[config.mk]
export PLATFORM = asap7
export DESIGN_NAME = chimp_board_loader
export DESIGN_NICKNAME = d
export VERILOG_FILES = /design/src/rtl/chimp_pkg.sv /design/src/rtl/chimp_lfsr16.sv /design/src/rtl/chimp_board_loader.sv
export SDC_FILE = /design/constraint.sdc
export NUM_CORES = 1
export LEC_CHECK = 0
export ABC_AREA = 1
export BUFFER_PORTS_ARGS = -buffer_cell BUFx2_ASAP7_75t_R
export CORE_UTILIZATION = 45
export CORNER = TC
export CTS_BUF_LIST = BUFx16f_ASAP7_75t_R
export DETAILED_ROUTE_END_ITERATION = 10
export HOLD_SLACK_MARGIN = 5.0
export PLACE_DENSITY_LB_ADDON = 0.25
export SLEW_MARGIN = 25
export SYNTH_ARGS = -nofsm -noshare
export SYNTH_HDL_FRONTEND = slang
export SYNTH_SLANG_ARGS = --single-unit
[constraint.sdc]
# times in ps, capacitances in fF
create_clock -name clk -period 634 [get_ports clk]
set_input_delay 126.8 -clock clk [delete_from_list [all_inputs] [get_ports clk]]
set_output_delay 126.8 -clock clk [all_outputs]
set_load 10 [all_outputs]
[src/rtl/chimp_pkg.sv]
// Shared constants for the chimp memory game: grid geometry, LFSR setup and
// the board loader state codes.
package chimp_pkg;

  localparam int CELLS  = 40;
  localparam int ADDR_W = 6;
  localparam int NUM_W  = 5;

  localparam logic [15:0] LFSR_TAPS = 16'hB400;
  localparam logic [15:0] LFSR_SEED = 16'hACE1;

  // Plain constants so older blocks and benches can compare against them directly.
  localparam logic [2:0] S_IDLE  = 3'd0;
  localparam logic [2:0] S_CLEAR = 3'd1;
  localparam logic [2:0] S_PICK  = 3'd2;
  localparam logic [2:0] S_WRITE = 3'd3;
  localparam logic [2:0] S_DRAW  = 3'd4;
  localparam logic [2:0] S_DONE  = 3'd5;

endpackage

[src/rtl/chimp_lfsr16.sv]
// Free-running 16-bit Galois LFSR (shift right), reloaded with the seed on reset.
module chimp_lfsr16
  import chimp_pkg::*;
(
  input  logic        clk,
  input  logic        iReset,
  output logic [15:0] oValue
);

  always_ff @(posedge clk) begin
    if (iReset)
      oValue <= LFSR_SEED;
    else if (oValue[0])
      oValue <= (oValue >> 1) ^ LFSR_TAPS;
    else
      oValue <= oValue >> 1;
  end

endmodule

[src/rtl/chimp_board_loader.sv]
// Board-load sequencer: clears the cell RAM, then places 1..cnt into distinct
// random cells, handing each placement to the VGA drawer over req/ack.
module chimp_board_loader
  import chimp_pkg::*;
(
  input  logic              clk,
  input  logic              iReset,
  input  logic              iStart,
  input  logic [NUM_W-1:0]  iCount,
  input  logic              iDrawAck,
  output logic              oWrEn,
  output logic [ADDR_W-1:0] oWrAddr,
  output logic [NUM_W-1:0]  oWrData,
  output logic              oDrawReq,
  output logic [ADDR_W-1:0] oDrawAddr,
  output logic [NUM_W-1:0]  oDrawNum,
  output logic              oBusy,
  output logic              oDoneLoad
);

  logic [2:0]        state;
  logic [NUM_W-1:0]  cnt;
  logic [NUM_W-1:0]  num;
  logic [ADDR_W-1:0] clr_addr;
  logic [ADDR_W-1:0] cur_addr;
  logic [CELLS-1:0]  bitmap;
  logic [15:0]       lfsr;
  logic [ADDR_W-1:0] cand;
  logic              cand_ok;
  logic              lfsr_unused;

  chimp_lfsr16 u_lfsr (
    .clk    (clk),
    .iReset (iReset),
    .oValue (lfsr)
  );

  // Only the low bits pick a cell; out-of-grid values are simply retried.
  assign cand        = lfsr[ADDR_W-1:0];
  assign cand_ok     = (cand < ADDR_W'(CELLS)) && !bitmap[cand];
  assign lfsr_unused = ^lfsr[15:ADDR_W];

  always_ff @(posedge clk) begin
    if (iReset) begin
      state    <= S_IDLE;
      cnt      <= '0;
      num      <= '0;
      clr_addr <= '0;
      cur_addr <= '0;
      bitmap   <= '0;
    end else begin
      case (state)
        S_IDLE: begin
          if (iStart) begin
            cnt      <= iCount;
            num      <= NUM_W'(1);
            clr_addr <= '0;
            bitmap   <= '0;
            state    <= S_CLEAR;
          end
        end
        S_CLEAR: begin
          if (clr_addr == ADDR_W'(CELLS - 1))
            state <= (cnt == '0) ? S_DONE : S_PICK;
          else
            clr_addr <= clr_addr + ADDR_W'(1);
        end
        S_PICK: begin
          if (cand_ok) begin
            cur_addr <= cand;
            state    <= S_WRITE;
          end
        end
        S_WRITE: begin
          bitmap[cur_addr] <= 1'b1;
          state            <= S_DRAW;
        end
        S_DRAW: begin
          if (iDrawAck) begin
            if (num == cnt) begin
              state <= S_DONE;
            end else begin
              num   <= num + NUM_W'(1);
              state <= S_PICK;
            end
          end
        end
        S_DONE:  state <= S_IDLE;
        default: state <= S_IDLE;
      endcase
    end
  end

  // Outputs decode straight from state so they are zero outside their own states.
  always_comb begin
    oWrEn     = 1'b0;
    oWrAddr   = '0;
    oWrData   = '0;
    oDrawReq  = 1'b0;
    oDrawAddr = '0;
    oDrawNum  = '0;
    oDoneLoad = 1'b0;
    oBusy     = (state != S_IDLE);
    case (state)
      S_CLEAR: begin
        oWrEn   = 1'b1;
        oWrAddr = clr_addr;
      end
      S_WRITE: begin
        oWrEn   = 1'b1;
        oWrAddr = cur_addr;
        oWrData = num;
      end
      S_DRAW: begin
        oDrawReq  = 1'b1;
        oDrawAddr = cur_addr;
        oDrawNum  = num;
      end
      S_DONE:  oDoneLoad = 1'b1;
      default: ;
    endcase
  end

endmodule

==> impl_metrics.json, run 1 <==
{
  "routed_wl_mm": 1.31,
  "io_pins": 35,
  "grt_pass1_vias": 4389,
  "cts_sinks": 81,
  "path_class": "flip-flop to primary output",
  "total_power_mw": 0.487,
  "drc": 0,
  "worst_pin_slew_ps": 143,
  "hold_viol": 0,
  "min_delay_path_depth": 1,
  "cts_resized": 0,
  "period_needed_ps": 434,
  "synth-seq-cells": 81,
  "port_buffers": 34,
  "cts_buffers": 9,
  "dp_hpwl_microns": 938,
  "grt_max_degree": 49,
  "globalRouteOverflowTotal": 0,
  "crit_fanout": 18,
  "drv_cap": 0,
  "synth_nets": 576,
  "dp_cells": 663,
  "insertion_delay_ps": 49,
  "synthToLayoutAreaGrowth_pct": 9.26,
  "slew_headroom_pct": 55.4,
  "hp-class": "flip-flop to flip-flop",
  "r2r_slack_ps": 239,
  "dr.pass1.iters": 3,
  "num_vias": 4684,
  "tns_ps": 0,
  "end_kind": "primary output",
  "clock_path_buffers": 2,
  "cp_data_required_time_ps": 507,
  "leakage_nw": 69.3,
  "drt_iter0_markers": 60,
  "cts_root_buf": "BUFx16f",
  "grt_util_all_layers_pct": 8.35,
  "avgSynthCellArea_sq_um": 0.117,
  "final_util_pct": 50.6,
  "die_h_microns": 14.2,
  "clkTransAtPathRegs_ps": 11,
  "yosysWarnings": 1,
  "via_per_inst": 6.90,
  "initial_core_util_pct": 46.3,
  "status": "completed",
  "die_area_sq_um": 201,
  "antenna_left": 0,
  "final_cells": 679,
  "post-route-period-util_pct": 68.4,
  "max_freq_mhz": 2310,
  "h-tree-depth": 3,
  "ctsHoldBuffers": 0,
  "cts_tree": "built",
  "routabilityCongestion": 0.567,
  "clock-skew-final_ps": 4.08,
  "irDropWorstVdd_v": 0.00225,
  "final_nets": 595,
  "seq_area_frac_synth_pct": 35.5,
  "antennaDiodeCount": 0,
  "finalSetupViolCount": 0,
  "rsz0062_at_grt": "no",
  "finalMaxSlewViolations": 0,
  "r2r_start": "u_lfsr.oValue[0]",
  "worst-r2r-cell-count": 12,
  "min_from": "u_lfsr.oValue[7]",
  "layout-drive-gt1-share_pct": 21.3,
  "post-cts-setup-buffers": 0,
  "start_kind": "flip-flop",
  "yosys.cell_types.count": 30,
  "crit_arrival_ps": 307,
  "holdWs_ps": 45.8,
  "power.density_nw_per_um2": 6700,
  "synth_area_sq_um": 66.6,
  "rows": 44,
  "grt_pass1_wl_mm": 2.09,
  "wl_per_cell_microns": 1.92,
  "regToRegEndpoint": "cur_addr[3]",
  "whs_endpoint": "u_lfsr.oValue[6]",
  "syn_inst": 567,
  "die_w_microns": 14.2,
  "core_area_sq_um": 144
}
## layer usage
layer  routed length [microns]  vias to the layer above  track usage [%]
M7                           0                        -                0
M3                         635                      209             16.3
M4                          98                       27             2.42
M1                           -                     1897                -
M6                           0                        0                0
M5                          26                        0             2.54
M2                         546                     2551             19.5
## registers in the layout (all words and copies together), names as in the netlist
register and flops:
bitmap 40, clr_addr 6, cnt 5, cur_addr 6, num 5, state 3
u_lfsr.oValue 16
## cells in the mapped netlist
library cell | number | area (sq um)
AO21x1 | 92 | 8.05
XOR2x2 | 6 | 0.962
OR5x1 | 1 | 0.117
NAND3x1 | 4 | 0.642
OR4x2 | 1 | 0.117
INVx2 | 6 | 0.350
AOI211x1 | 3 | 0.525
AND3x1 | 67 | 5.86
AOI21x1 | 31 | 3.62
AND4x2 | 1 | 0.117
OAI22x1 | 1 | 0.146
AND2x2 | 21 | 1.84
BUFx3 | 5 | 0.437
BUFx12f | 1 | 0.262
INVx4 | 2 | 0.175
NAND2x2 | 5 | 0.729
AO22x1 | 4 | 0.525
OAI21x1 | 23 | 2.68
OA21x2 | 22 | 2.25
INVx1 | 79 | 3.46
DFFHQNx1 | 81 | 23.6
BUFx6f | 6 | 0.875
BUFx4f | 1 | 0.117
NAND2x1 | 45 | 3.94
NOR2x1 | 32 | 2.80
BUFx2 | 17 | 1.24
OA211x2 | 2 | 0.233
AO21x2 | 2 | 0.204
OR3x1 | 3 | 0.262
NOR2x2 | 3 | 0.437
## cell type report
type	instances	area (sq um)
clock buffer	10	3.21
clock inverter	6	0.481
multi-input combinational	369	36.0
timing repair buffer	38	2.83
fill	741	71.0
tap	88	2.57
sequential	81	23.6
inverter	87	3.99
## metrics by stage
| step | setup slack [ps] | instance area, sq um |
|---|---|---|
| floorplan | 240 | 66.6 |
| global placement | 249 | 69.1 |
| detailed placement | 243 | 69.1 |
| CTS | 199 | 72.7 |
| global route | 190 | 72.7 |
| finish | 200 | 72.7 |
## critical path: stages (launching register included)
cell	delay [ps]
DFFHQNx1	79
NAND2x2	31
NOR2x1	59
AND2x2	47
BUFx2	37
## placed cells by master, fill, tap and decap left out
master     n
INVx1     78
NOR2x2     3
NOR2x1    32
AND3x1    67
OA211x2    2
OR5x1      1
AO21x1    92
AOI21x1   31
OR4x2      1
OAI22x1    1
OAI21x1   23
INVx4      2
INVx2      9
NAND2x1   45
XOR2x2     6
OA21x2    22
BUFx16f   10
AND4x2     1
AOI211x1   3
NAND3x1    4
INVx6      1
INVx5      1
NAND2x2    5
BUFx2     34
DFFHQNx1  81
AO21x2     2
INVx3      2
AND2x2    21
AO22x1     4
OR3x1      3
BUFx3      4
## power by group
part	internal (mW)	leakage, nW	total (mW)	switching [mW]
registers	0.167	17.9	0.178	0.0109
clock network	0.112	5.65	0.180	0.0681
logic	0.0444	45.8	0.129	0.0845
total	0.324	69.3	0.487	0.164
## cell families (layout without fill, tap and decap cells)
group / count (synthesis) / after routing / share of synthesized area (%)
XOR/XNOR: 6 / 6 / 1.45
buffers and inverters: 117 / 141 / 10.4
AO/OA/AOI/OAI: 180 / 180 / 27.4
AND/OR/NAND/NOR: 183 / 183 / 25.3
flip-flops: 81 / 81 / 35.5
## how the worst max path moves through the flow
stage | cells past startpoint | start | slack, ps | endpoint
finish | 4 | state[0] | 200 | oDrawNum[0]
global route | 4 | state[0] | 190 | oDrawNum[0]
CTS | 4 | state[0] | 199 | oDrawNum[0]
detailed placement | 12 | u_lfsr.oValue[0] | 243 | cur_addr[5]
global placement | 12 | u_lfsr.oValue[0] | 249 | cur_addr[5]
floorplan | 5 | state[1] | 240 | oWrAddr[0]
Power figures use the tool's default switching activity.
==> run 2: changes to the inputs <==
ABC_AREA = 0   (was 1)
clock period = 400 ps   (was 634 ps; I/O delays follow)
==> run 2 against run 1 <==
Net effect:
- critical path depth increased by 1
- critical endpoint is now oDrawAddr[3]
- highest routed layer unchanged
- synthesized cell count decreased by 18%
- hold slack got worse by 1.3 ps
- setup slack got worse by 180 ps
==> impl_metrics.json, run 2 <==
{
  "initial_core_util_pct": 46.2,
  "synth_ff_type": "DFFHQNx1",
  "antenna_left": 0,
  "post-cts-setup-buffers": 0,
  "crit_arrival_ps": 296,
  "cts_sinks": 81,
  "cts_tree": "built",
  "layout-drive-gt1-share_pct": 37.6,
  "grt_pass1_vias": 3775,
  "r2r_start": "state[1]",
  "layout_commonest_cell": "DFFHQNx1",
  "cp_top_family": "simple AND/OR/NAND/NOR gates",
  "avgSynthCellArea_sq_um": 0.130,
  "ctsHoldBuffers": 0,
  "post-route-period-util_pct": 94.0,
  "holdWs_ps": 44.4,
  "antennaDiodeCount": 0,
  "async_flop_share_pct": 0,
  "worst-r2r-cell-count": 6,
  "dp_hpwl_microns": 808,
  "grt_pass1_wl_mm": 1.86,
  "grt_util_all_layers_pct": 8.05,
  "setup_slack_ps": 24.0,
  "cpMaxStageDelayCell": "DFFHQNx1",
  "h-tree-depth": 3,
  "max_flop_register": "bitmap",
  "path_depth": 5,
  "cts_root_buf": "BUFx16f",
  "path_buf_inv": 2,
  "tns_ps": 0,
  "netlist.area_leader.share_pct": 39.2,
  "max_freq_mhz": 2660,
  "cts_buffers": 9,
  "multi_input_area_sq_um": 31.9,
  "die_h_microns": 13.6,
  "die_area_sq_um": 184,
  "insertion_delay_ps": 48,
  "internal-power_mw": 0.562,
  "rows": 42,
  "slew_headroom_pct": 59.0,
  "yosysMostFrequentCell": "DFFHQNx1",
  "worstPathCellList": "NAND2x1, OR2x2, INVx1, AND2x2, BUFx2",
  "n_fill_cell": 656,
  "cts_resized": 0,
  "end_kind": "primary output",
  "drv_cap": 0,
  "crit_fanout": 15,
  "routed_wl_mm": 1.17,
  "clock-skew-final_ps": 3.67,
  "p_comb_share_pct": 31.5,
  "core_area_sq_um": 130,
  "p_sw_mw": 0.298,
  "largest_reg_flops": 40,
  "total_power_mw": 0.860,
  "status": "completed",
  "synthTopCellsByCount": "DFFHQNx1, AND2x2, NAND2x1, INVx1, OAI22x1",
  "clock_path_buffers": 2,
  "final_nets": 492,
  "slowest_delay_ps": 76,
  "clkTransAtPathRegs_ps": 11,
  "syn_inst": 464,
  "clkPwrFrac_pct": 34.3,
  "netSwitchingFraction_pct": 34.7,
  "drt_iter0_markers": 86,
  "layout_common_cells": "DFFHQNx1, AND2x2, NAND2x1",
  "seq_area_frac_synth_pct": 39.2,
  "synthToLayoutAreaGrowth_pct": 11.3,
  "pre_cts_slack_ps": 78.2,
  "r2r_slack_ps": 73,
  "synth_area_sq_um": 60.3,
  "period_needed_ps": 376,
  "via_per_inst": 7.16,
  "hold_viol": 0,
  "routabilityCongestion": 0.592,
  "synth-seq-cells": 81,
  "start_kind": "flip-flop",
  "cp_data_required_time_ps": 320,
  "port_buffers": 34,
  "cp-startpoint": "state[0]",
  "reg_top3": "bitmap: 40 flops, u_lfsr.oValue: 16 flops",
  "drc": 0,
  "yosysWarnings": 1,
  "io_pins": 35,
  "synth_nets": 473,
  "dr.pass1.iters": 4,
  "leakage_nw": 62.6,
  "irDropWorstVdd_v": 0.00475,
  "globalRouteOverflowTotal": 0,
  "synth_area_leaders": "DFFHQNx1, OAI22x1, AND2x2",
  "finalSetupViolCount": 0,
  "wl_per_cell_microns": 2.04,
  "seq_power_share_pct": 34.2,
  "yosys.cell_types.count": 31,
  "num_vias": 4089,
  "worst_pin_slew_ps": 131,
  "regToRegEndpoint": "bitmap[31]",
  "path_class": "flip-flop to primary output",
  "power.density_nw_per_um2": 12800,
  "endpoint": "oDrawAddr[3]",
  "register_area_sq_um": 23.6,
  "die_w_microns": 13.6,
  "grt_max_degree": 41,
  "yosys.area.top_type": "DFFHQNx1",
  "finalMaxSlewViolations": 0,
  "rsz0062_at_grt": "no",
  "hp-class": "flip-flop to flip-flop"
}
## run 2: kinds of logic (layout without fill, tap and decap cells)
| family | Yosys count | in the layout | share of synthesized area [%] |
|---|---|---|---|
| XOR/XNOR | 6 | 6 | 1.60 |
| AND/OR/NAND/NOR | 183 | 183 | 27.2 |
| buffers and inverters | 79 | 102 | 7.86 |
| AO/OA/AOI/OAI | 115 | 115 | 24.2 |
| flip-flops | 81 | 81 | 39.2 |
## run 2: layout make-up
class | count | share of cell area (%)
Sequential cell | 81 | 35.2
Timing Repair Buffer | 41 | 4.87
Inverter | 46 | 3.04
Clock buffer | 11 | 5.26
Multi-Input combinational cell | 304 | 47.6
Tap cell | 84 | 3.65
Clock inverter | 4 | 0.413
## run 2: worst min path at each step
stage / startpoint / slack, ps / to / cells past startpoint
after floorplan: u_lfsr.oValue[12] / 46 / u_lfsr.oValue[11] / 1
after global placement: u_lfsr.oValue[7] / 46 / u_lfsr.oValue[6] / 1
after detailed placement: u_lfsr.oValue[8] / 46 / u_lfsr.oValue[7] / 1
after CTS: u_lfsr.oValue[7] / 46 / u_lfsr.oValue[6] / 1
after global routing: u_lfsr.oValue[6] / 45 / u_lfsr.oValue[5] / 1
final: u_lfsr.oValue[6] / 44 / u_lfsr.oValue[5] / 1
## run 2: routing by layer
metal	vias to the layer above	global-route usage, %	part of all wire (%)	wire length [microns]
M7	-	0	0	0
M6	0	0	0	0
M5	0	2.09	1.9	22
M4	26	2.72	7.4	86
M3	186	16.1	50	585
M2	2255	18.3	40	472
M1	1622	-	-	-
## run 2: power by group through the flow
| stage | Sequential, mW | Clock [mW] | Combinational, mW |
|---|---|---|---|
| 2_1_floorplan | 0.291 | 0 | 0.250 |
| 3_3_place_gp | 0.300 | 0 | 0.270 |
| 3_5_place_dp | 0.300 | 0 | 0.270 |
| 4_1_cts | 0.294 | 0.297 | 0.271 |
| 5_1_grt | 0.295 | 0.304 | 0.282 |
| 6_report | 0.294 | 0.295 | 0.271 |
## run 2: per-stage QoR
stage          instances  instance area (sq um)  utilization [%]
2_1_floorplan        464                   60.3                -
3_3_place_gp         556                   63.3             48.5
3_5_place_dp         556                   63.3             48.5
4_1_cts              571                   67.1             51.5
5_1_grt              571                   67.1             51.5
6_report             571                   67.1             51.5
==> run 3: changes to the inputs <==
RECOVER_POWER = 50   (was not set)
==> run 3 against run 2 <==
Net effect:
- sequential cell count is the same
- via count grew 0.34%
- hold slack gained 0.083 ps
- critical path type is now flip-flop to flip-flop
- non-clock buffer count is the same
- sequential power is essentially flat
- global-route usage is the same
- largest power group unchanged
- critical endpoint is now cur_addr[5]
- clock skew shrank 0.16 ps
- combinational power is essentially flat
- register-to-register slack lost 52 ps
==> impl_metrics.json, run 3 (same netlist as run 2, synthesis figures left out) <==
{
  "worst_pin_slew_ps": 200,
  "slowest_delay_ps": 82,
  "h-tree-depth": 3,
  "max_freq_mhz": 2640,
  "dp_hpwl_microns": 808,
  "power.density_nw_per_um2": 12800,
  "drv_cap": 0,
  "worst-r2r-cell-count": 8,
  "reg_top3": "bitmap: 40 flops, u_lfsr.oValue: 16 flops",
  "largest_reg_flops": 40,
  "endpoint": "cur_addr[5]",
  "dr.pass1.iters": 4,
  "path_class": "flip-flop to flip-flop",
  "insertion_delay_ps": 48,
  "grt_util_all_layers_pct": 8.05,
  "grt_max_degree": 41,
  "hold_viol": 0,
  "finalSetupViolCount": 0,
  "initial_core_util_pct": 46.2,
  "n_fill_cell": 658,
  "regToRegEndpoint": "cur_addr[5]",
  "cts_resized": 0,
  "netSwitchingFraction_pct": 34.7,
  "rsz0062_at_grt": "no",
  "grt_pass1_wl_mm": 1.86,
  "path_depth": 8,
  "crit_arrival_ps": 418,
  "crit_fanout": 40,
  "num_vias": 4103,
  "die_area_sq_um": 184,
  "status": "completed",
  "p_comb_share_pct": 31.3,
  "min_from": "u_lfsr.oValue[6]",
  "period_needed_ps": 379,
  "slew_headroom_pct": 37.6,
  "total_power_mw": 0.857,
  "hp-class": "flip-flop to flip-flop",
  "synthToLayoutAreaGrowth_pct": 10.9,
  "die_w_microns": 13.6,
  "path_buf_inv": 2,
  "layout_commonest_cell": "DFFHQNx1",
  "route.m4.wl_microns": 89,
  "start_kind": "flip-flop",
  "clkTransAtPathRegs_ps": 11,
  "routabilityCongestion": 0.592,
  "antennaDiodeCount": 0,
  "final_nets": 492,
  "post-cts-setup-buffers": 0,
  "cts_sinks": 81,
  "m3_length_microns": 584,
  "core_area_sq_um": 130,
  "antenna_left": 0,
  "drt_iter0_markers": 97,
  "ctsHoldBuffers": 0,
  "drt-m2-wl_microns": 471,
  "max_flop_register": "bitmap",
  "cp_top_family": "buffers and inverters",
  "leakage_nw": 62.1,
  "grt_pass1_vias": 3775,
  "clock_path_buffers": 2,
  "min_delay_path_depth": 1,
  "cts_tree": "built",
  "pre_cts_slack_ps": 78.2,
  "finalMaxSlewViolations": 0,
  "r2r_slack_ps": 21,
  "seq_power_share_pct": 34.3,
  "worstPathCellList": "BUFx2, INVx1, OA211x2, OR3x1, AO21x1, AND3x2, OR3x1, OA211x2",
  "end_kind": "flip-flop",
  "via_per_inst": 7.19,
  "cp_data_required_time_ps": 439,
  "clkPwrFrac_pct": 34.4,
  "die_h_microns": 13.6,
  "final_util_pct": 51.3,
  "rows": 42,
  "cts_root_buf": "BUFx16f",
  "r2r_start": "u_lfsr.oValue[0]",
  "routed_wl_mm": 1.17,
  "cpMaxStageDelayCell": "BUFx2",
  "p_sw_mw": 0.297,
  "globalRouteOverflowTotal": 0,
  "setup_slack_ps": 20.8,
  "fin_area_sq_um": 66.9,
  "tns_ps": 0,
  "irDropWorstVdd_v": 0.00466,
  "post_dp_cell_area_sq_um": 63.3,
  "clock-skew-final_ps": 3.51,
  "cp-startpoint": "u_lfsr.oValue[0]",
  "internal-power_mw": 0.560,
  "drc": 0,
  "layout-drive-gt1-share_pct": 37.4,
  "port_buffers": 34,
  "cts_buffers": 9,
  "wl_per_cell_microns": 2.04,
  "io_pins": 35,
  "post-route-period-util_pct": 94.8,
  "layout_common_cells": "DFFHQNx1, AND2x2, NAND2x1"
}
## run 3: worst min-delay path by stage
stage,end,slack (ps)
2_1_floorplan,u_lfsr.oValue[11],46
3_3_place_gp,u_lfsr.oValue[6],46
3_5_place_dp,u_lfsr.oValue[7],46
5_1_grt,u_lfsr.oValue[5],45
6_report,u_lfsr.oValue[5],45
4_1_cts,u_lfsr.oValue[6],46
## run 3: power by group through the flow
| stage | Clock (mW) | Sequential (mW) | Combinational [mW] |
|---|---|---|---|
| floorplan | 0 | 0.291 | 0.250 |
| global placement | 0 | 0.300 | 0.270 |
| detailed placement | 0 | 0.300 | 0.270 |
| CTS | 0.297 | 0.294 | 0.271 |
| global route | 0.304 | 0.295 | 0.279 |
| finish | 0.295 | 0.294 | 0.268 |
## run 3: final cells by class
type	instances	area (sq um)	share of cell area, %
multi-input cells	304	31.9	47.8
flip-flops and latches	81	23.6	35.3
clock buffers	11	3.53	5.28
repair buffers	41	3.03	4.54
well taps	84	2.45	3.66
inverters	46	2.03	3.03
clock inverters	4	0.277	0.414
## run 3: through the flow
| step | instances | hold slack (ps) |
|---|---|---|
| after detailed placement | 556 | 46.3 |
| after global routing | 571 | 45.5 |
| after CTS | 571 | 46.4 |
| final | 571 | 44.5 |
| after floorplan | 464 | 45.7 |
| after global placement | 556 | 46.2 |
## run 3: metal layers
layer	share of wire, %	vias up	global-route usage [%]
M1	-	1622	-
M2	40	2270	18.3
M3	50	185	16.1
M4	7.6	26	2.72
M5	1.9	0	2.09
M6	0	0	0
M7	0	-	0
